<file path="src/rtl/apb_pkg.sv">
// Shared types for the APB initiator: FSM states, queued command layout and
// the register-file offsets of the slaves this master talks to.
package apb_pkg;

  localparam int APB_ADDR_W = 32;
  localparam int APB_DATA_W = 32;

  typedef enum logic [1:0] {
    IDLE   = 2'd0,
    SETUP  = 2'd1,
    ACCESS = 2'd2
  } apb_state_t;

  typedef struct packed {
    logic                  write;
    logic [APB_ADDR_W-1:0] addr;
    logic [APB_DATA_W-1:0] wdata;
  } apb_cmd_t;

  localparam logic [APB_ADDR_W-1:0] REG_NUM     = 32'h0;
  localparam logic [APB_ADDR_W-1:0] REG_DATE    = 32'h4;
  localparam logic [APB_ADDR_W-1:0] REG_SURNAME = 32'h8;
  localparam logic [APB_ADDR_W-1:0] REG_NAME    = 32'hC;

endpackage

</file>
<file path="src/rtl/apb_cmd_fifo.sv">
// Synchronous first-word-fall-through command FIFO; the head entry is always
// visible on rd_data so the master can load the bus in the same cycle it pops.
module apb_cmd_fifo
  import apb_pkg::*;
#(
  parameter int  DEPTH = 4,
  parameter type T     = apb_cmd_t
) (
  input  logic clk,
  input  logic rst,
  input  logic push,
  input  T     wr_data,
  input  logic pop,
  output T     rd_data,
  output logic full,
  output logic empty
);

  localparam int PTR_W = $clog2(DEPTH);
  localparam int CNT_W = $clog2(DEPTH + 1);

  T                 mem_q [DEPTH];
  logic [PTR_W-1:0] wr_ptr_q, wr_ptr_d;
  logic [PTR_W-1:0] rd_ptr_q, rd_ptr_d;
  logic [CNT_W-1:0] count_q, count_d;
  logic             do_push, do_pop;

  assign full    = (count_q == CNT_W'(DEPTH));
  assign empty   = (count_q == '0);
  assign rd_data = mem_q[rd_ptr_q];

  always_comb begin
    do_push  = push && !full;
    do_pop   = pop && !empty;
    // DEPTH is a power of two, so the pointers wrap by plain overflow.
    wr_ptr_d = wr_ptr_q + PTR_W'(do_push);
    rd_ptr_d = rd_ptr_q + PTR_W'(do_pop);
    count_d  = count_q;
    if (do_push && !do_pop)      count_d = count_q + CNT_W'(1);
    else if (!do_push && do_pop) count_d = count_q - CNT_W'(1);
  end

  always_ff @(posedge clk or posedge rst) begin
    if (rst) begin
      wr_ptr_q <= '0;
      rd_ptr_q <= '0;
      count_q  <= '0;
    end else begin
      wr_ptr_q <= wr_ptr_d;
      rd_ptr_q <= rd_ptr_d;
      count_q  <= count_d;
    end
  end

  always_ff @(posedge clk) begin
    if (do_push) mem_q[wr_ptr_q] <= wr_data;
  end

endmodule

</file>
<file path="src/rtl/apb_master.sv">
// APB initiator: queued read/write commands run as SETUP->ACCESS transfers,
// each producing one response pulse (data or timeout error).
module apb_master
  import apb_pkg::*;
#(
  parameter int FIFO_DEPTH     = 4,
  parameter int TIMEOUT_CYCLES = 16,
  parameter int ADDR_W         = APB_ADDR_W,
  parameter int DATA_W         = APB_DATA_W
) (
  input  logic              PCLK,
  input  logic              PRESET,
  input  logic              cmd_valid,
  output logic              cmd_ready,
  input  logic              cmd_write,
  input  logic [ADDR_W-1:0] cmd_addr,
  input  logic [DATA_W-1:0] cmd_wdata,
  output logic              rsp_valid,
  output logic              rsp_write,
  output logic [DATA_W-1:0] rsp_rdata,
  output logic              rsp_err,
  output logic              busy,
  output logic              PSEL,
  output logic              PENABLE,
  output logic              PWRITE,
  output logic [ADDR_W-1:0] PADDR,
  output logic [DATA_W-1:0] PWDATA,
  input  logic [DATA_W-1:0] PRDATA,
  input  logic              PREADY
);

  localparam int TO_W = $clog2(TIMEOUT_CYCLES);
  localparam logic [TO_W-1:0] TO_LAST = TO_W'(TIMEOUT_CYCLES - 1);

  typedef struct packed {
    logic              write;
    logic [ADDR_W-1:0] addr;
    logic [DATA_W-1:0] wdata;
  } cmd_t;

  cmd_t head;
  logic fifo_full, fifo_empty, pop;

  apb_cmd_fifo #(.DEPTH(FIFO_DEPTH), .T(cmd_t)) u_fifo (
    .clk     (PCLK),
    .rst     (PRESET),
    .push    (cmd_valid),
    .wr_data ('{write: cmd_write, addr: cmd_addr, wdata: cmd_wdata}),
    .pop     (pop),
    .rd_data (head),
    .full    (fifo_full),
    .empty   (fifo_empty)
  );

  apb_state_t        state_q, state_d;
  logic              psel_q, psel_d, penable_q, penable_d, pwrite_q, pwrite_d;
  logic [ADDR_W-1:0] paddr_q, paddr_d;
  logic [DATA_W-1:0] pwdata_q, pwdata_d;
  logic [TO_W-1:0]   cnt_q, cnt_d;
  logic              rsp_valid_q, rsp_valid_d, rsp_write_q, rsp_write_d;
  logic              rsp_err_q, rsp_err_d;
  logic [DATA_W-1:0] rsp_rdata_q, rsp_rdata_d;
  logic              load;

  assign cmd_ready = !fifo_full;
  assign busy      = (state_q != IDLE) || !fifo_empty;
  assign PSEL      = psel_q;
  assign PENABLE   = penable_q;
  assign PWRITE    = pwrite_q;
  assign PADDR     = paddr_q;
  assign PWDATA    = pwdata_q;
  assign rsp_valid = rsp_valid_q;
  assign rsp_write = rsp_write_q;
  assign rsp_rdata = rsp_rdata_q;
  assign rsp_err   = rsp_err_q;

  always_comb begin
    state_d     = state_q;
    psel_d      = psel_q;
    penable_d   = penable_q;
    pwrite_d    = pwrite_q;
    paddr_d     = paddr_q;
    pwdata_d    = pwdata_q;
    cnt_d       = cnt_q;
    rsp_valid_d = 1'b0;
    rsp_write_d = rsp_write_q;
    rsp_rdata_d = rsp_rdata_q;
    rsp_err_d   = rsp_err_q;
    load        = 1'b0;

    unique case (state_q)
      IDLE: load = !fifo_empty;
      SETUP: begin
        penable_d = 1'b1;
        cnt_d     = '0;
        state_d   = ACCESS;
      end
      ACCESS: begin
        if (PREADY) begin
          rsp_valid_d = 1'b1;
          rsp_write_d = pwrite_q;
          rsp_rdata_d = pwrite_q ? '0 : PRDATA;
          rsp_err_d   = 1'b0;
          // Chain straight into the next SETUP so PSEL never drops between queued commands.
          load = !fifo_empty;
          if (fifo_empty) begin
            psel_d    = 1'b0;
            penable_d = 1'b0;
            state_d   = IDLE;
          end
        end else if (cnt_q == TO_LAST) begin
          rsp_valid_d = 1'b1;
          rsp_write_d = pwrite_q;
          rsp_rdata_d = '0;
          rsp_err_d   = 1'b1;
          psel_d      = 1'b0;
          penable_d   = 1'b0;
          state_d     = IDLE;
        end else begin
          cnt_d = cnt_q + TO_W'(1);
        end
      end
      default: begin
        psel_d    = 1'b0;
        penable_d = 1'b0;
        state_d   = IDLE;
      end
    endcase

    if (load) begin
      pwrite_d  = head.write;
      paddr_d   = head.addr;
      pwdata_d  = head.wdata;
      psel_d    = 1'b1;
      penable_d = 1'b0;
      state_d   = SETUP;
    end
  end

  assign pop = load;

  always_ff @(posedge PCLK or posedge PRESET) begin
    if (PRESET) begin
      state_q     <= IDLE;
      psel_q      <= 1'b0;
      penable_q   <= 1'b0;
      pwrite_q    <= 1'b0;
      paddr_q     <= '0;
      pwdata_q    <= '0;
      cnt_q       <= '0;
      rsp_valid_q <= 1'b0;
      rsp_write_q <= 1'b0;
      rsp_rdata_q <= '0;
      rsp_err_q   <= 1'b0;
    end else begin
      state_q     <= state_d;
      psel_q      <= psel_d;
      penable_q   <= penable_d;
      pwrite_q    <= pwrite_d;
      paddr_q     <= paddr_d;
      pwdata_q    <= pwdata_d;
      cnt_q       <= cnt_d;
      rsp_valid_q <= rsp_valid_d;
      rsp_write_q <= rsp_write_d;
      rsp_rdata_q <= rsp_rdata_d;
      rsp_err_q   <= rsp_err_d;
    end
  end

endmodule

</file>
<file path="config.mk">
export PLATFORM = ihp-sg13g2
export DESIGN_NAME = apb_master
export DESIGN_NICKNAME = d
export VERILOG_FILES = /design/src/rtl/apb_pkg.sv /design/src/rtl/apb_cmd_fifo.sv /design/src/rtl/apb_master.sv
export SDC_FILE = /design/constraint.sdc
export NUM_CORES = 1
export LEC_CHECK = 0
export BUFFER_PORTS_ARGS = -buffer_cell sg13g2_buf_2
export CAP_MARGIN = 0
export CORE_ASPECT_RATIO = 1.1
export CORE_MARGIN = 35
export CORE_UTILIZATION = 30
export DETAILED_ROUTE_END_ITERATION = 8
export GPL_ROUTABILITY_DRIVEN = 1
export PLACE_DENSITY = 0.52
export SYNTH_ARGS = -nofsm -noshare
export SYNTH_HDL_FRONTEND = slang
export SYNTH_SLANG_ARGS = --single-unit
export TNS_END_PERCENT = 30
</file>
<file path="constraint.sdc">
create_clock -name PCLK -period 2.6 [get_ports PCLK]
set_clock_uncertainty 0.1 [all_clocks]
set_input_delay 0.26 -clock PCLK [delete_from_list [all_inputs] [get_ports PCLK]]
set_output_delay 0.26 -clock PCLK [all_outputs]
set_load 0.02 [all_outputs]
</file>
<file path="ihp-sg13g2_excerpts/config.mk">
# From ihp-sg13g2/config.mk (excerpt)
# A value set with ?= is a default, which the design's own settings replace.
export DONT_USE_CELLS += \
sg13g2_lgcp_1 \
sg13g2_sighold \
sg13g2_slgcp_1 \
sg13g2_dfrbp_2
export CORE_MARGIN ?= 17.5
export PLACE_DENSITY ?= 0.65
export MIN_ROUTING_LAYER    ?= Metal2
export MAX_ROUTING_LAYER    ?= Metal5
</file>
<file path="ihp-sg13g2_excerpts/tech.lef">
# From ihp-sg13g2/lef/sg13g2_tech.lef (excerpt)
LAYER Metal1
  TYPE ROUTING ;
  DIRECTION HORIZONTAL ;
  PITCH 0.42 ;
  WIDTH 0.16 ;
END Metal1
LAYER Metal2
  TYPE ROUTING ;
  DIRECTION VERTICAL ;
  PITCH 0.48 ;
  WIDTH 0.20 ;
END Metal2
LAYER Metal3
  TYPE ROUTING ;
  DIRECTION HORIZONTAL ;
  PITCH 0.42 ;
  WIDTH 0.20 ;
END Metal3
LAYER Metal4
  TYPE ROUTING ;
  DIRECTION VERTICAL ;
  PITCH 0.48 ;
  WIDTH 0.20 ;
END Metal4
LAYER Metal5
  TYPE ROUTING ;
  DIRECTION HORIZONTAL ;
  PITCH 0.42 ;
  WIDTH 0.20 ;
END Metal5
# From ihp-sg13g2/lef/sg13g2_stdcell.lef (excerpt)
SITE CoreSite
  CLASS CORE ;
  SIZE 0.48 BY 3.78 ;
END CoreSite
</file>
<file path="ihp-sg13g2_excerpts/setRC.tcl">
# From ihp-sg13g2/setRC.tcl (excerpt)
# Resistance in kohm and capacitance in pF, per um of wire. Final timing uses extracted values instead.
set_layer_rc -layer Metal2 -resistance 2.53519E-03 -capacitance 1.69121E-04
set_layer_rc -layer Metal3 -resistance 1.54329E-03 -capacitance 1.82832E-04
set_layer_rc -layer Metal4 -resistance 6.31424E-04 -capacitance 1.66454E-04
set_layer_rc -layer Metal5 -resistance 6.84051E-04 -capacitance 8.57431E-05
set_wire_rc -signal -resistance 2.07259E-03 -capacitance 1.73072E-04
set_wire_rc -clock -resistance 2.48603E-03 -capacitance 1.44812E-04
</file>
<file path="ihp-sg13g2_excerpts/cells.lib">
/* Excerpt of the cell library that the flow read, with its values unchanged. It holds, for a
   selection of cell families, the type with the most instances after synthesis (run 1). Some cells
   of the worst setup path after synthesis (run 1) are included. Delay tables are given for some
   arcs of that path. The other tables are samples, cut to their first index points. Other cells,
   attributes and tables are omitted. */
/* ihp-sg13g2/lib/sg13g2_stdcell_typ_1p20V_25C.lib */
library (sg13g2_stdcell_typ_1p20V_25C) {
  delay_model : table_lookup;
  capacitive_load_unit (1,pf);
  leakage_power_unit : "1pW";
  time_unit : "1ns";
  voltage_unit : "1V";
  nom_temperature : 25;
  nom_voltage : 1.2;
  operating_conditions (sg13g2_stdcell_typ_1p20V_25C) {
    process : 1;
    temperature : 25;
    voltage : 1.2;
  }
  lu_table_template (TIMING_DELAY_7x7ds1) {
    variable_1 : input_net_transition;
    variable_2 : total_output_net_capacitance;
  }
  power_lut_template (passive_POWER_7x1ds1) {
    variable_1 : input_transition_time;
  }
  cell (sg13g2_buf_4) {
    area : 14.5152;
    cell_leakage_power : 337.354;
    pin (X) {
      direction : "output";
      function : "A";
      max_capacitance : 1.2;
    }
    pin (A) {
      direction : "input";
      capacitance : 0.00370215;
    }
  }
  cell (sg13g2_buf_8) {
    area : 23.5872;
    pin (X) {
      direction : "output";
      function : "A";
      max_capacitance : 2.4;
      timing () {
        related_pin : "A";
        timing_sense : positive_unate;
        timing_type : combinational;
        cell_rise (TIMING_DELAY_7x7ds1) {
          index_1 ("0.0186, 0.0966, 0.174, 0.3294, 0.6408, 1.263, 2.5074");
          index_2 ("0.001, 0.1872, 0.312, 0.5184, 0.864, 1.44, 2.4");
          values ( \
            "0.0558704, 0.128711, 0.172578, 0.244419, 0.365035, 0.565099, 0.898737", \
            "0.0936785, 0.167695, 0.211413, 0.283443, 0.403843, 0.604508, 0.938082", \
            "0.118276, 0.194256, 0.23788, 0.309986, 0.430223, 0.630608, 0.964049", \
            "0.153844, 0.234287, 0.277558, 0.348997, 0.468887, 0.668695, 1.00243", \
            "0.202884, 0.292883, 0.335451, 0.406911, 0.526009, 0.725633, 1.05896", \
            "0.269509, 0.377137, 0.419155, 0.489546, 0.608051, 0.806617, 1.13888", \
            "0.359444, 0.487487, 0.536873, 0.606497, 0.725066, 0.923544, 1.25452" \
          );
        }
      }
    }
    pin (A) {
      direction : "input";
      capacitance : 0.00856578;
    }
  }
  cell (sg13g2_dfrbpq_1) {
    area : 48.9888;
    cell_leakage_power : 510.516;
    pin (Q) {
      direction : "output";
      function : "IQ";
      max_capacitance : 0.3;
    }
    pin (CLK) {
      direction : "input";
      capacitance : 0.00276968;
      internal_power () {
        rise_power (passive_POWER_7x1ds1) {
          index_1 ("0.0186, 0.0966");
          values ( \
            "0.0110468, 0.0106605" \
          );
        }
      }
    }
    pin (D) {
      direction : "input";
      capacitance : 0.00141962;
    }
    pin (RESET_B) {
      direction : "input";
      capacitance : 0.00508666;
    }
    ff (IQ,IQN) {
      clear : "RESET_B'";
      clocked_on : "CLK";
      next_state : "D";
    }
  }
  cell (sg13g2_mux2_1) {
    area : 18.144;
    cell_leakage_power : 246.339;
    pin (X) {
      direction : "output";
      function : "(!S*A0)+(S*A1)";
      max_capacitance : 0.3;
    }
    pin (A0) {
      direction : "input";
      capacitance : 0.00278055;
    }
    pin (A1) {
      direction : "input";
      capacitance : 0.00288461;
    }
    pin (S) {
      direction : "input";
      capacitance : 0.00505031;
    }
  }
  cell (sg13g2_nand2_1) {
    area : 7.2576;
    cell_leakage_power : 81.2456;
    pin (Y) {
      direction : "output";
      function : "!(A*B)";
      max_capacitance : 0.3;
    }
    pin (A) {
      direction : "input";
      capacitance : 0.00288593;
    }
    pin (B) {
      direction : "input";
      capacitance : 0.00297812;
    }
  }
  cell (sg13g2_nand4_1) {
    area : 10.8864;
    pin (Y) {
      direction : "output";
      function : "!(A*B*C*D)";
      max_capacitance : 0.3;
      timing () {
        related_pin : "D";
        timing_sense : negative_unate;
        timing_type : combinational;
        cell_rise (TIMING_DELAY_7x7ds1) {
          index_1 ("0.0186, 0.0966, 0.174, 0.3294, 0.6408, 1.263, 2.5074");
          index_2 ("0.001, 0.0234, 0.039, 0.0648, 0.108, 0.18, 0.3");
          values ( \
            "0.0341768, 0.100116, 0.144279, 0.215922, 0.335954, 0.535494, 0.867365", \
            "0.0675785, 0.143957, 0.188561, 0.260605, 0.380482, 0.580152, 0.911983", \
            "0.0875561, 0.180406, 0.228904, 0.302921, 0.423152, 0.622513, 0.954425", \
            "0.114669, 0.238489, 0.297781, 0.382214, 0.509177, 0.710683, 1.04267", \
            "0.150398, 0.323961, 0.403129, 0.511877, 0.66282, 0.881918, 1.22168", \
            "0.191884, 0.435827, 0.548341, 0.695211, 0.89544, 1.16492, 1.54821", \
            "0.234669, 0.573732, 0.735272, 0.947858, 1.22359, 1.58963, 2.07837" \
          );
        }
      }
    }
    pin (A) {
      direction : "input";
      capacitance : 0.00287103;
    }
    pin (B) {
      direction : "input";
      capacitance : 0.00301034;
    }
    pin (C) {
      direction : "input";
      capacitance : 0.00302907;
    }
    pin (D) {
      direction : "input";
      capacitance : 0.00299934;
    }
  }
  cell (sg13g2_o21ai_1) {
    area : 9.072;
    cell_leakage_power : 126.64;
    pin (Y) {
      direction : "output";
      function : "!((A1+A2)*B1)";
      max_capacitance : 0.3;
    }
    pin (A1) {
      direction : "input";
      capacitance : 0.00337155;
    }
    pin (A2) {
      direction : "input";
      capacitance : 0.0033406;
    }
    pin (B1) {
      direction : "input";
      capacitance : 0.00320963;
    }
  }
}
</file>
Word-level counts from Yosys, hierarchy flattened. Memories as Yosys holds them, arrays and structs flattened. A register that Yosys moved wholly into a read port is not among the register bits. Cells that the tools add are included.

$lt $le $gt $ge: 0. Add/sub/neg operators: 5. Bitwise operators: 0. Mux-type cells: 31. Reductions and logical operators: 20. Div/mod/pow operators: 0. Equality and inequality tests: 10. Shift operators: 0. Multiply operators: 0.

Operator list (count): two-way mux 32 bit (3); two-way mux 1 bit (15); AND reduction 3 bit (3); two-way mux 2 bit (4); two-way mux 4 bit (2); one-hot mux 4 bit (2 select lines) (1); nonzero test 2 bit (4); two-way mux 3 bit (2); one-hot mux 2 bit (3 select lines) (1); adder 2 x 1 -> 2 bit (2); adder 4 x 1 -> 4 bit, second input constant (1); equality test 4 bit, second input constant (1); logical AND 1 bit (4); zero test 1 bit (4); inequality test 2 x 1 -> 1 bit, second input constant (2); inequality test 2 bit, second input constant (2); inequality test 4 x 2 -> 1 bit, second input constant (1); inequality test 4 x 3 -> 1 bit, second input constant (1); one-hot mux 1 bit (2 select lines) (2); adder 3 x 1 -> 3 bit, second input constant (1); equality test 3 bit, second input constant (1); zero test 3 bit (1); one-hot mux 1 bit (3 select lines) (1); subtractor 3 x 1 -> 3 bit, second input constant (1); other kinds (6) (6).

Register bits: 50. Bits of input ports: 101. Bits in latches: 0. Memories: 1. Bits in writable memories: 260. Bits in read-only memories: 0.

Memory list: u_fifo.mem_q (depth 4, width 65, read ports 1, clocked after Yosys merged registers in 1, wr ports 1, RTL line apb_cmd_fifo.sv:22) `T mem_q [DEPTH];`.

Longest topological paths before layout. Gate-level depths: netlist (run 1).

Depth after elaboration: 8. Depth in mapped cells: 8. Mapped depth without buffers: 4.

By module. Synthesis (run 1) repeated with hierarchy kept, for this count alone.

Cells, all modules: 1011. Area total of the unflattened synthesis: 29543.8 µm².

Modules (own cells, without submodules): apb_cmd_fifo (area each 21674.8 µm², times used 1, seq. area each 13080.0 µm², cells each 681); apb_master (area each 7869.0 µm², times used 1, seq. area each 5241.8 µm², cells each 330).

Worst setup path before layout (run 1). OpenSTA, ideal clock, no wires.

Path type: reg2reg. Start: register u_fifo.count_q[0]. End: memory u_fifo.mem_q[2][14] (netlist name). Data required time: 2.378 ns. Stages on the path, launching flop included: 9. Setup slack: 1.373 ns. Buffers on the path: 4. Data arrival time: 1.005 ns. Setup time: 0.122 ns. Period minus slack after synthesis: 1.227 ns. Path through: dfrbpq_1 > buf_16 > nor2_2 > nand2_1 > nand4_1 > buf_2 > buf_8 > buf_8 > mux2_1.

Word-level cells in the longest chain between the ends: 5.

RTL lines: start: declaration (RTL line apb_cmd_fifo.sv:25) `logic [CNT_W-1:0] count_q, count_d;`; start signal: assignment (RTL line apb_cmd_fifo.sv:51) `count_q <= count_d;`; equality test 3 bit (RTL line apb_cmd_fifo.sv:28) `assign full = (count_q == CNT_W'(DEPTH));`; zero test 1 bit; named net cmd_ready (RTL line apb_master.sv:14) `output logic cmd_ready,`; logical AND 1 bit (RTL line apb_cmd_fifo.sv:33) `do_push = push && !full;`; two-way mux 1 bit (RTL line apb_cmd_fifo.sv:56) `if (do_push) mem_q[wr_ptr_q] <= wr_data;`; two-way mux 1 bit (implied by the code) (RTL line apb_cmd_fifo.sv:56); end: declaration (RTL line apb_cmd_fifo.sv:22).

The timed path passes the listed nets, and every way through them passes these cells.

Final worst setup path (run 1).
Start: register u_fifo.count_q[1]. End: memory u_fifo.mem_q[2][38] (netlist name).

Word-level cells in the longest chain between the ends: 5.

RTL lines (RTL line): equality test 3 bit (apb_cmd_fifo.sv:28); zero test 1 bit (apb_cmd_fifo.sv:33); logical AND 1 bit (apb_cmd_fifo.sv:33); two-way mux 1 bit (apb_cmd_fifo.sv:56); two-way mux 1 bit (implied by the code) (apb_cmd_fifo.sv:56).

Every way passes these cells.

The excerpt's cells in the synthesized netlist (run 1).
Cells by type: dfrbpq_1 (count 374, total area 18321.8 µm²); mux2_1 (count 328, total area 5951.2 µm²); nand2_1 (count 74, total area 537.1 µm²); o21ai_1 (count 39, total area 353.8 µm²); buf_4 (count 21, total area 304.8 µm²); buf_8 (count 16, total area 377.4 µm²); nand4_1 (count 1, total area 10.9 µm²); other types (26) (count 153, total area 3570.7 µm²); all cells (count 1006, total area 29427.7 µm²).

Slew, load and delay along the worst setup path after synthesis (run 1). OpenSTA, ideal clock, no wires.

Path type: reg2reg. Clock arrival at the launching flip-flop: 0.0000 ns.

Arcs: dfrbpq_1 (timing arc CLK to Q, edge in and out rise to fall, input transition 0.0000 ns, load 0.0168 pF, cell delay 0.1839 ns, output arrival 0.1839 ns); buf_16 (timing arc A to X, edge in and out fall to fall, input transition 0.0597 ns, load 0.0307 pF, cell delay 0.0880 ns, output arrival 0.2718 ns); nor2_2 (timing arc A to Y, edge in and out fall to rise, input transition 0.0231 ns, load 0.0122 pF, cell delay 0.0743 ns, output arrival 0.3462 ns); nand2_1 (timing arc B to Y, edge in and out rise to fall, input transition 0.0684 ns, load 0.0229 pF, cell delay 0.1494 ns, output arrival 0.4956 ns); nand4_1 (timing arc D to Y, edge in and out fall to rise, input transition 0.1408 ns, load 0.0027 pF, cell delay 0.0854 ns, output arrival 0.5809 ns); buf_2 (timing arc A to X, edge in and out rise to rise, input transition 0.0588 ns, load 0.0126 pF, cell delay 0.0932 ns, output arrival 0.6742 ns); buf_8 (timing arc A to X, edge in and out rise to rise, input transition 0.0389 ns, load 0.0690 pF, cell delay 0.0924 ns, output arrival 0.7666 ns); buf_8 (timing arc A to X, edge in and out rise to rise, input transition 0.0480 ns, load 0.0510 pF, cell delay 0.0898 ns, output arrival 0.8564 ns); mux2_1 (timing arc S to X, edge in and out rise to fall, input transition 0.0397 ns, load 0.0014 pF, cell delay 0.1489 ns, output arrival 1.0052 ns).

Data arrival time: 1.0052 ns. Data required time: 2.3783 ns. Setup slack: 1.3730 ns.

==> results.json, run 1 <==
{
  "setup_viol": 0,
  "grt_pass1_wl_um": 83700,
  "hp-class": "in -> reg",
  "grt_usage": 0.0503,
  "antenna_found_initial": 0,
  "synth_cell_types": 33,
  "synthCells": 1006,
  "p_int_mw": 18.9,
  "synth_seq_area_share": 0.623,
  "final_common_cell": "dfrbpq_1",
  "cp_cell_sequence": "nor2_2 -> nand2_1 -> nand4_1 -> buf_8 -> buf_1 -> mux2_1",
  "critPathSlowestCell": "nand4_1",
  "cpPeakStageDelay_ps": 530,
  "htree_num_levels": 3,
  "fmax_mhz": 573,
  "n_antenna_cell": 0,
  "crit_arrival_ps": 1810,
  "ys_warn_count": 1,
  "start_util": 0.303,
  "grt_overflow_total": 0,
  "die_y_um": 398,
  "die_area_um2": 147000,
  "cts_tree": "done",
  "power_frac_comb": 0.272,
  "criticalPathCategory": "reg -> reg",
  "path_max_fanout": 8,
  "finalWeightedCongestion": 0.574,
  "grt_max_degree": 9,
  "cp_top_family": "simple AND/OR/NAND/NOR gates",
  "power.density_nw_per_um2": 681,
  "vias_per_cell": 5.69,
  "max-slew-margin-rel": 0.755,
  "finalCritPeriodShare": 0.671,
  "cts_setup_buffers": 0,
  "drive_gt1_frac": 0.181,
  "crit_buf_inv": 2,
  "rows": 86,
  "critPathLaunchType": "flop",
  "finalHoldViolations": 0,
  "clockBufferDepth": 3,
  "firstDrtPassIters": 4,
  "cts.sinks": 374,
  "setup_tns_ps": 0,
  "syn_area_um2": 29400,
  "grt_pass1_vias": 10500,
  "rsz0062_at_grt": "false",
  "fin_crit_ps": 1740,
  "well_tap_count": 0,
  "ctsResizeCount": 0,
  "nFillCells": 5850,
  "slew_viol_final": 0,
  "switching_share": 0.220,
  "drt_iter0_drc": 279,
  "cts_inserted_buffers": 56,
  "p_seq_frac": 0.527,
  "clk_pin_slew_ps": 30,
  "p_switching_mw": 5.34,
  "wl_per_cell_um": 35.9,
  "clk_latency_ps": 280,
  "final_cell_mix": "dfrbpq_1 (374), mux2_1 (328), tiehi (260)",
  "vias": 9023,
  "p_leak_nw": 4090,
  "status": "complete, no violations",
  "crit_required_ps": 2660,
  "max_cap_violations": 0,
  "fanout_violations": 0,
  "fin_nets": 1688,
  "hpwl_um": 44100,
  "numPortBuffers": 204,
  "die_w_um": 369,
  "ant_nets": 0,
  "power_mw": 24.3,
  "io_pins": 205,
  "syn_avg_cell_area_um2": 29.3,
  "drc_errors": 0,
  "worst_slew_pin_slew_ps": 614,
  "pwr-share-clk": 0.201,
  "ys_ff_latch": 374,
  "clock-root-buffer": "buf_16",
  "totalWireLength_um": 57000,
  "area_growth_pct": 21.1,
  "worst_ir_drop_vdd_mv": 6.48,
  "endpoint_kind": "flop",
  "coreArea_um2": 97100
}
[synthesized netlist by cell type]
library cell    n  share of area
xor2_1          2        0.00099
nand3_1         1        0.00031
and4_1          2        0.00099
nor3_2          1        0.00055
o21ai_1        39          0.012
mux4_1         65          0.084
nor2_2          1        0.00037
a22oi_1         2        0.00074
nor2b_2         2        0.00086
nor2b_1         4         0.0012
nor4_1          2        0.00074
a21oi_2         1        0.00049
buf_2          17         0.0052
a21o_2          1        0.00049
buf_4          21          0.010
mux2_1        328           0.20
dfrbpq_1      374           0.62
xnor2_1         3         0.0015
tiehi           1        0.00025
nand2b_1        3        0.00092
a221oi_1        2        0.00099
a21oi_1         4         0.0012
inv_1           9         0.0017
nand3b_1        2        0.00086
nor3_1          4         0.0012
buf_8          16          0.013
buf_16          7          0.011
buf_1          13         0.0032
nor2_1          1        0.00025
nand2_1        74          0.018
nand4_1         1        0.00037
a21o_1          2        0.00086
or3_1           1        0.00043
[path summary, 6_finish.rpt]
kind | startpoint | to | slack (ps) | cells past startpoint
hold / removal | PRDATA[15] | rsp_rdata[15] | 50 | 3
setup reg to reg | u_fifo.count_q[1] | u_fifo.mem_q[2][38] | 860 | 6
max in group asynchronous | PRESET | rsp_valid | 1400 | 5
hold reg to reg | rsp_rdata[4] | rsp_rdata[4] | 180 | 2
setup / recovery | u_fifo.count_q[1] | u_fifo.mem_q[2][38] | 860 | 6
min in group asynchronous | PRESET | PADDR[13] | 360 | 2
[cells by family after synthesis]
logic type / Yosys count / synth area share
buf+inv: 83 / 0.0441
compound gates: 51 / 0.0168
other cells: 1 / 0.000247
mux: 393 / 0.286
simple gates: 99 / 0.0274
flops: 374 / 0.623
xor+xnor: 5 / 0.00247
[layout make-up]
| type | instances | area (um^2) | area share |
|---|---|---|---|
| Sequential cell | 374 | 18300 | 0.514 |
| Multi-Input combinational cell | 548 | 9800 | 0.275 |
| Timing Repair Buffer | 338 | 2980 | 0.0837 |
| Clock buffer | 57 | 2590 | 0.0726 |
| Tie cell | 260 | 1890 | 0.0530 |
| Inverter | 9 | 49.0 | 0.00137 |
| Clock inverter | 1 | 7.26 | 0.000204 |
[per-stage QoR]
stage / std cells / worst slack, ps / util / hold WS, ps / area (um^2)
6_report: 1587 / 856 / 0.367 / 54.7 / 35600
5_1_grt: 1587 / 549 / 0.367 / 2.70 / 35600
4_1_cts: 1586 / 694 / 0.367 / 1.11 / 35600
3_5_place_dp: 1518 / 704 / 0.339 / 174 / 32900
3_3_place_gp: 1518 / 755 / 0.339 / 171 / 32900
2_1_floorplan: 1265 / 76.8 / - / 179 / 31300
[power by group through the flow]
stage	Sequential (mW)	Combinational [mW]	Clock [mW]
after floorplan	12.9	4.93	0
after global placement	12.8	6.72	0
after detailed placement	12.9	6.73	0
after CTS	12.8	6.79	4.98
after global routing	13.0	7.22	5.18
final	12.8	6.59	4.88
[worst reg2reg max path, stage by stage (launching register included)]
cell,delay [ps]
dfrbpq_1,240
nor2_2,80
nand2_1,70
nand4_1,530
buf_8,230
buf_1,190
mux2_1,180
[what timing repair did]
item / CTS / global route
endpoints found under the setup margin: 0 / 0
hold buffers: 10 / 1
hold endpoints to repair: 10 / 1
[layer usage]
layer	up-vias	wire length (um)	part of all wire	track usage
Metal3	27	29600	0.52	0.0947
Metal5	-	0	0	0
Metal2	4077	27300	0.48	0.107
Metal1	4919	-	-	-
Metal4	0	148	0.0026	0.000339
[registers in the layout, indices dropped and copies added, names as in the netlist]
register and count:
PADDR 32, PSEL 1, PWDATA 32, PWRITE 1, cnt_q 4, rsp_err 1
rsp_rdata 32, rsp_valid 1, rsp_write 1, state_q 2, u_fifo.count_q 3, u_fifo.mem_q 260
u_fifo.rd_ptr_q 2, u_fifo.wr_ptr_q 2
Power figures use the tool's default switching activity.
==> run 2: changes to the inputs <==
clock period = 1.5 ns   (was 2.6 ns; I/O delays follow)
==> results.json, run 2 (synthesis results as in run 1) <==
{
  "status": "complete, no violations",
  "antenna_found_initial": 0,
  "start_util": 0.303,
  "critPathLaunchType": "input pin",
  "firstDrtPassIters": 4,
  "max-slew-margin-rel": 0.894,
  "die_w_um": 369,
  "finalHoldViolations": 0,
  "grt_pass1_wl_um": 85700,
  "n_antenna_cell": 0,
  "well_tap_count": 0,
  "htree_num_levels": 3,
  "grt_overflow_total": 0,
  "power_mw": 42.7,
  "rsz0062_at_grt": "false",
  "worst_slew_pin_slew_ps": 267,
  "final_util": 0.386,
  "largest_reg_flops": 260,
  "cts_inserted_buffers": 56,
  "final_common_cell": "dfrbpq_1",
  "finalCritPeriodShare": 0.944,
  "p_leak_nw": 4030,
  "worst_ir_drop_vdd_mv": 9.37,
  "die_y_um": 398,
  "stdcell_area_um2": 37500,
  "io_pins": 205,
  "crit_arrival_ps": 1480,
  "ant_nets": 0,
  "coreArea_um2": 97100,
  "fmax_mhz": 706,
  "fanout_violations": 0,
  "drc_errors": 0,
  "wl_per_cell_um": 34.4,
  "vias": 9497,
  "drt_iter0_drc": 243,
  "dpl-instance-area_um2": 33300,
  "drive_gt1_frac": 0.196,
  "criticalPathCategory": "in -> reg",
  "grt_max_degree": 9,
  "fin_crit_ps": 1420,
  "crit_required_ps": 1560,
  "grt_pass1_vias": 11100,
  "power.density_nw_per_um2": 1140,
  "hp-class": "reg -> reg",
  "finalWeightedCongestion": 0.582,
  "vias_per_cell": 5.63,
  "numPortBuffers": 204,
  "clk_pin_slew_ps": 20,
  "cts_tree": "done",
  "cts_setup_buffers": 0,
  "top_register": "u_fifo.mem_q",
  "clk_latency_ps": 290,
  "max_cap_violations": 0,
  "hold-worst-slack_ps": 183,
  "area_growth_pct": 27.3,
  "grt_usage": 0.0512,
  "rows": 86,
  "hpwl_um": 44000,
  "path_max_fanout": 8,
  "die_area_um2": 147000,
  "cts.sinks": 374,
  "fin_nets": 1787,
  "setup_viol": 0,
  "slew_viol_final": 0,
  "endpoint_kind": "flop",
  "totalWireLength_um": 58000,
  "final_cell_mix": "dfrbpq_1 (374), mux2_1 (328), tiehi (260)",
  "clock-root-buffer": "buf_16",
  "setup_tns_ps": 0,
  "clockBufferDepth": 3
}
run 2: changes by cell type in the layout (fill, tap and decap cells not counted):
cell	change
buf_8	+12
inv_1	-1
buf_1	-32
dlygate4sd3_1	+88
inv_2	+1
buf_2	+20
buf_4	+11
run 2: final timing paths:
check	from	end	slack (ps)	cells past startpoint
worst max-delay path	cmd_valid	u_fifo.mem_q[1][53]	80	8
worst min-delay path	rsp_rdata[10]	rsp_rdata[10]	180	2
worst max register to register	u_fifo.count_q[1]	u_fifo.mem_q[2][25]	140	7
worst min register to register	rsp_rdata[10]	rsp_rdata[10]	180	2
max in group asynchronous	PRESET	PWDATA[7]	700	4
min in group asynchronous	PRESET	rsp_rdata[28]	240	3
run 2: timing repair:
item                       in CTS  in global routing
hold buffers                   99                  0
hold endpoints to repair      295                  0
setup endpoints to repair       0                 11
resized for setup               0                  1
run 2: layer usage:
layer,wire [um],GRT usage,vias to the layer above
Metal4,185,0,0
Metal2,28100,0.110,4336
Metal5,0,0,-
Metal1,-,-,5123
Metal3,29700,0.0950,38
run 2: power breakdown:
group / switching [mW] / internal (mW) / total (mW)
Sequential: 1.67 / 20.5 / 22.1
Clock: 2.96 / 5.53 / 8.49
Combinational: 4.81 / 7.23 / 12.0
Total: 9.43 / 33.2 / 42.7
run 2: final cells by class:
class                           count  area [um^2]
Fill cell                        5714        59600
Clock inverter                      1         7.26
Timing Repair Buffer              437         4810
Tie cell                          260         1890
Inverter                            9         50.8
Multi-Input combinational cell    548         9800
Clock buffer                       57         2590
Sequential cell                   374        18300
run 2: through the flow:
step	cells	setup slack [ps]
6_report	1686	84.0
5_1_grt	1686	11.0
4_1_cts	1686	69.6
3_5_place_dp	1529	107
3_3_place_gp	1529	106
2_1_floorplan	1265	43.1
run 2: critical path, cell delays in order:
cell	delay, ps
dlygate4sd3_1	360
buf_2	110
nand2_1	70
a21oi_2	100
nor2b_2	160
buf_4	170
buf_2	170
mux2_1	180
==> run 3: changes to the inputs <==
ABC_AREA = 1   (was unset)
SKIP_CTS_REPAIR_TIMING = 1   (was unset)
==> results.json, run 3 <==
{
  "status": "complete, no violations",
  "grt_pass1_vias": 14100,
  "grt_overflow_total": 0,
  "cts.sinks": 374,
  "final_util": 0.380,
  "dpl-instance-area_um2": 35000,
  "ys_ff_latch": 374,
  "endpoint_kind": "flop",
  "setup_viol": 0,
  "hp-class": "in -> reg",
  "slew_viol_final": 0,
  "crit_required_ps": 1540,
  "crit_arrival_ps": 1440,
  "p_leak_nw": 4160,
  "clk_pin_slew_ps": 20,
  "die_area_um2": 154000,
  "largest_reg_flops": 260,
  "stdcell_area_um2": 38900,
  "drt_iter0_drc": 479,
  "syn_avg_cell_area_um2": 16.8,
  "rows": 88,
  "clk_latency_ps": 280,
  "grt_usage": 0.0557,
  "finalCritPeriodShare": 0.934,
  "synthTopCellsByArea": "dfrbpq_1 (59%), o21ai_1 (15%), nand2_1 (9.6%)",
  "io_pins": 205,
  "fin_nets": 2676,
  "max-slew-margin-rel": 0.855,
  "area_growth_pct": 24.4,
  "cts_inserted_buffers": 56,
  "fmax_mhz": 713,
  "synth_flop_cell": "dfrbpq_1",
  "grt_pass1_wl_um": 100000,
  "firstDrtPassIters": 4,
  "drc_errors": 0,
  "synth_top_area_share": 0.586,
  "clock-root-buffer": "buf_16",
  "worst_ir_drop_vdd_mv": 18.2,
  "wl_metal4_um": 336,
  "yosysMostFrequentCell": "o21ai_1",
  "cts_tree": "done",
  "vias_per_cell": 5.30,
  "path_max_fanout": 8,
  "n_antenna_cell": 0,
  "synth_top_cells_by_count": "o21ai_1 (521), nand2_1 (413), dfrbpq_1 (374)",
  "cp_top_family": "buffers and inverters",
  "clockBufferDepth": 3,
  "coreArea_um2": 102000,
  "hold-worst-slack_ps": 29.7,
  "numPortBuffers": 204,
  "synth_cell_types": 24,
  "synth.largest_area_cell": "dfrbpq_1",
  "power.density_nw_per_um2": 1070,
  "syn_area_um2": 31200,
  "power_mw": 41.5,
  "critPathLaunchType": "input pin",
  "vias": 13600,
  "well_tap_count": 0,
  "critPathSlowestCell": "dlygate4sd3_1",
  "rsz0062_at_grt": "true",
  "final_cell_mix": "o21ai_1 (521), nand2_1 (413), dfrbpq_1 (374)",
  "finalHoldViolations": 0,
  "max_cap_violations": 0,
  "metal3WireLength_um": 30500,
  "fin_crit_ps": 1400,
  "cp_cell_sequence": "dlygate4sd3_1 -> buf_2 -> inv_1 -> a21oi_2 -> nand3_1 -> buf_8 -> buf_4 -> buf_1 -> o21ai_1",
  "antenna_found_initial": 0,
  "wl_metal2_um": 36500,
  "finalWeightedCongestion": 0.519,
  "synth_seq_area_share": 0.586,
  "cpPeakStageDelay_ps": 370,
  "nFillCells": 6611,
  "die_y_um": 409,
  "top_register": "u_fifo.mem_q",
  "crit_buf_inv": 6,
  "worst_slew_pin_slew_ps": 364,
  "start_util": 0.305,
  "ys_warn_count": 1,
  "die_w_um": 378,
  "hpwl_um": 53000,
  "synthCells": 1857,
  "htree_num_levels": 3,
  "ant_nets": 0,
  "final_common_cell": "o21ai_1",
  "wl_per_cell_um": 26.1,
  "totalWireLength_um": 67300,
  "grt_max_degree": 9,
  "drive_gt1_frac": 0.143,
  "fanout_violations": 0,
  "criticalPathCategory": "in -> reg"
}
-- run 3: cell types whose count changed in the layout (fill, tap and decap cells not counted), moves of 65 or more --
cell / before / now
buf_1: 72 / 161
inv_1: 8 / 206
mux2_1: 328 / 1
mux4_1: 65 / 0
nand2_1: 74 / 413
nor2_1: 1 / 77
o21ai_1: 39 / 521
-- run 3: cell type report --
type | count | area, um^2 | area share
clock inverter | 1 | 7.26 | 0.000187
tie | 260 | 1890 | 0.0486
sequential | 374 | 18300 | 0.471
multi-input combinational | 1142 | 9540 | 0.245
timing repair buffer | 530 | 5360 | 0.138
clock buffer | 57 | 2590 | 0.0665
inverter | 211 | 1160 | 0.0299
-- run 3: worst register-to-register path: cells and delay by family, from the launching register on --
family | cells | stage delay, ps
and+or+nand+nor | 2 | 270
AOI/OAI and AO/OA | 2 | 250
DFF | 1 | 230
buffers and inverters | 3 | 370
-- run 3: worst paths after layout --
kind / cells after the start / slack (ps) / endpoint / startpoint
max: 9 / 100 / u_fifo.mem_q[1][44] / cmd_valid
min: 3 / 30 / u_fifo.mem_q[0][53] / cmd_addr[21]
max reg2reg: 7 / 120 / u_fifo.mem_q[1][44] / u_fifo.count_q[0]
min reg2reg: 2 / 180 / u_fifo.mem_q[2][38] / u_fifo.mem_q[2][38]
max in group asynchronous: 6 / 540 / u_fifo.count_q[0] / PRESET
min in group asynchronous: 3 / 210 / PADDR[30] / PRESET
-- run 3: where the power goes --
group / internal [mW] / total, mW / switching [mW]
Sequential: 19.9 / 21.4 / 1.50
Clock: 5.53 / 8.49 / 2.96
Combinational: 4.40 / 11.5 / 7.14
-- run 3: cells by family after synthesis --
kind of cell,synth area share
muxes,0.000581
DFF,0.586
other,0.000232
AOI/OAI and AO/OA,0.171
and+or+nand+nor,0.131
xor gates and xnor gates,0.00232
buffers and inverters,0.109
-- run 3: per-layer routing --
layer | track usage | share of wire
Metal4 | 0 | 0.0050
Metal5 | 0 | 0
Metal2 | 0.133 | 0.54
Metal3 | 0.0929 | 0.45
-- run 3: per-stage QoR --
stage	setup TNS, ps	cells	worst slack, ps
final	0	2575	98.4
after global routing	-6.05	2575	-6.05
after CTS	-941	2500	-125
after detailed placement	-691	2442	-103
after global placement	0	2439	172
after floorplan	0	2116	43.1
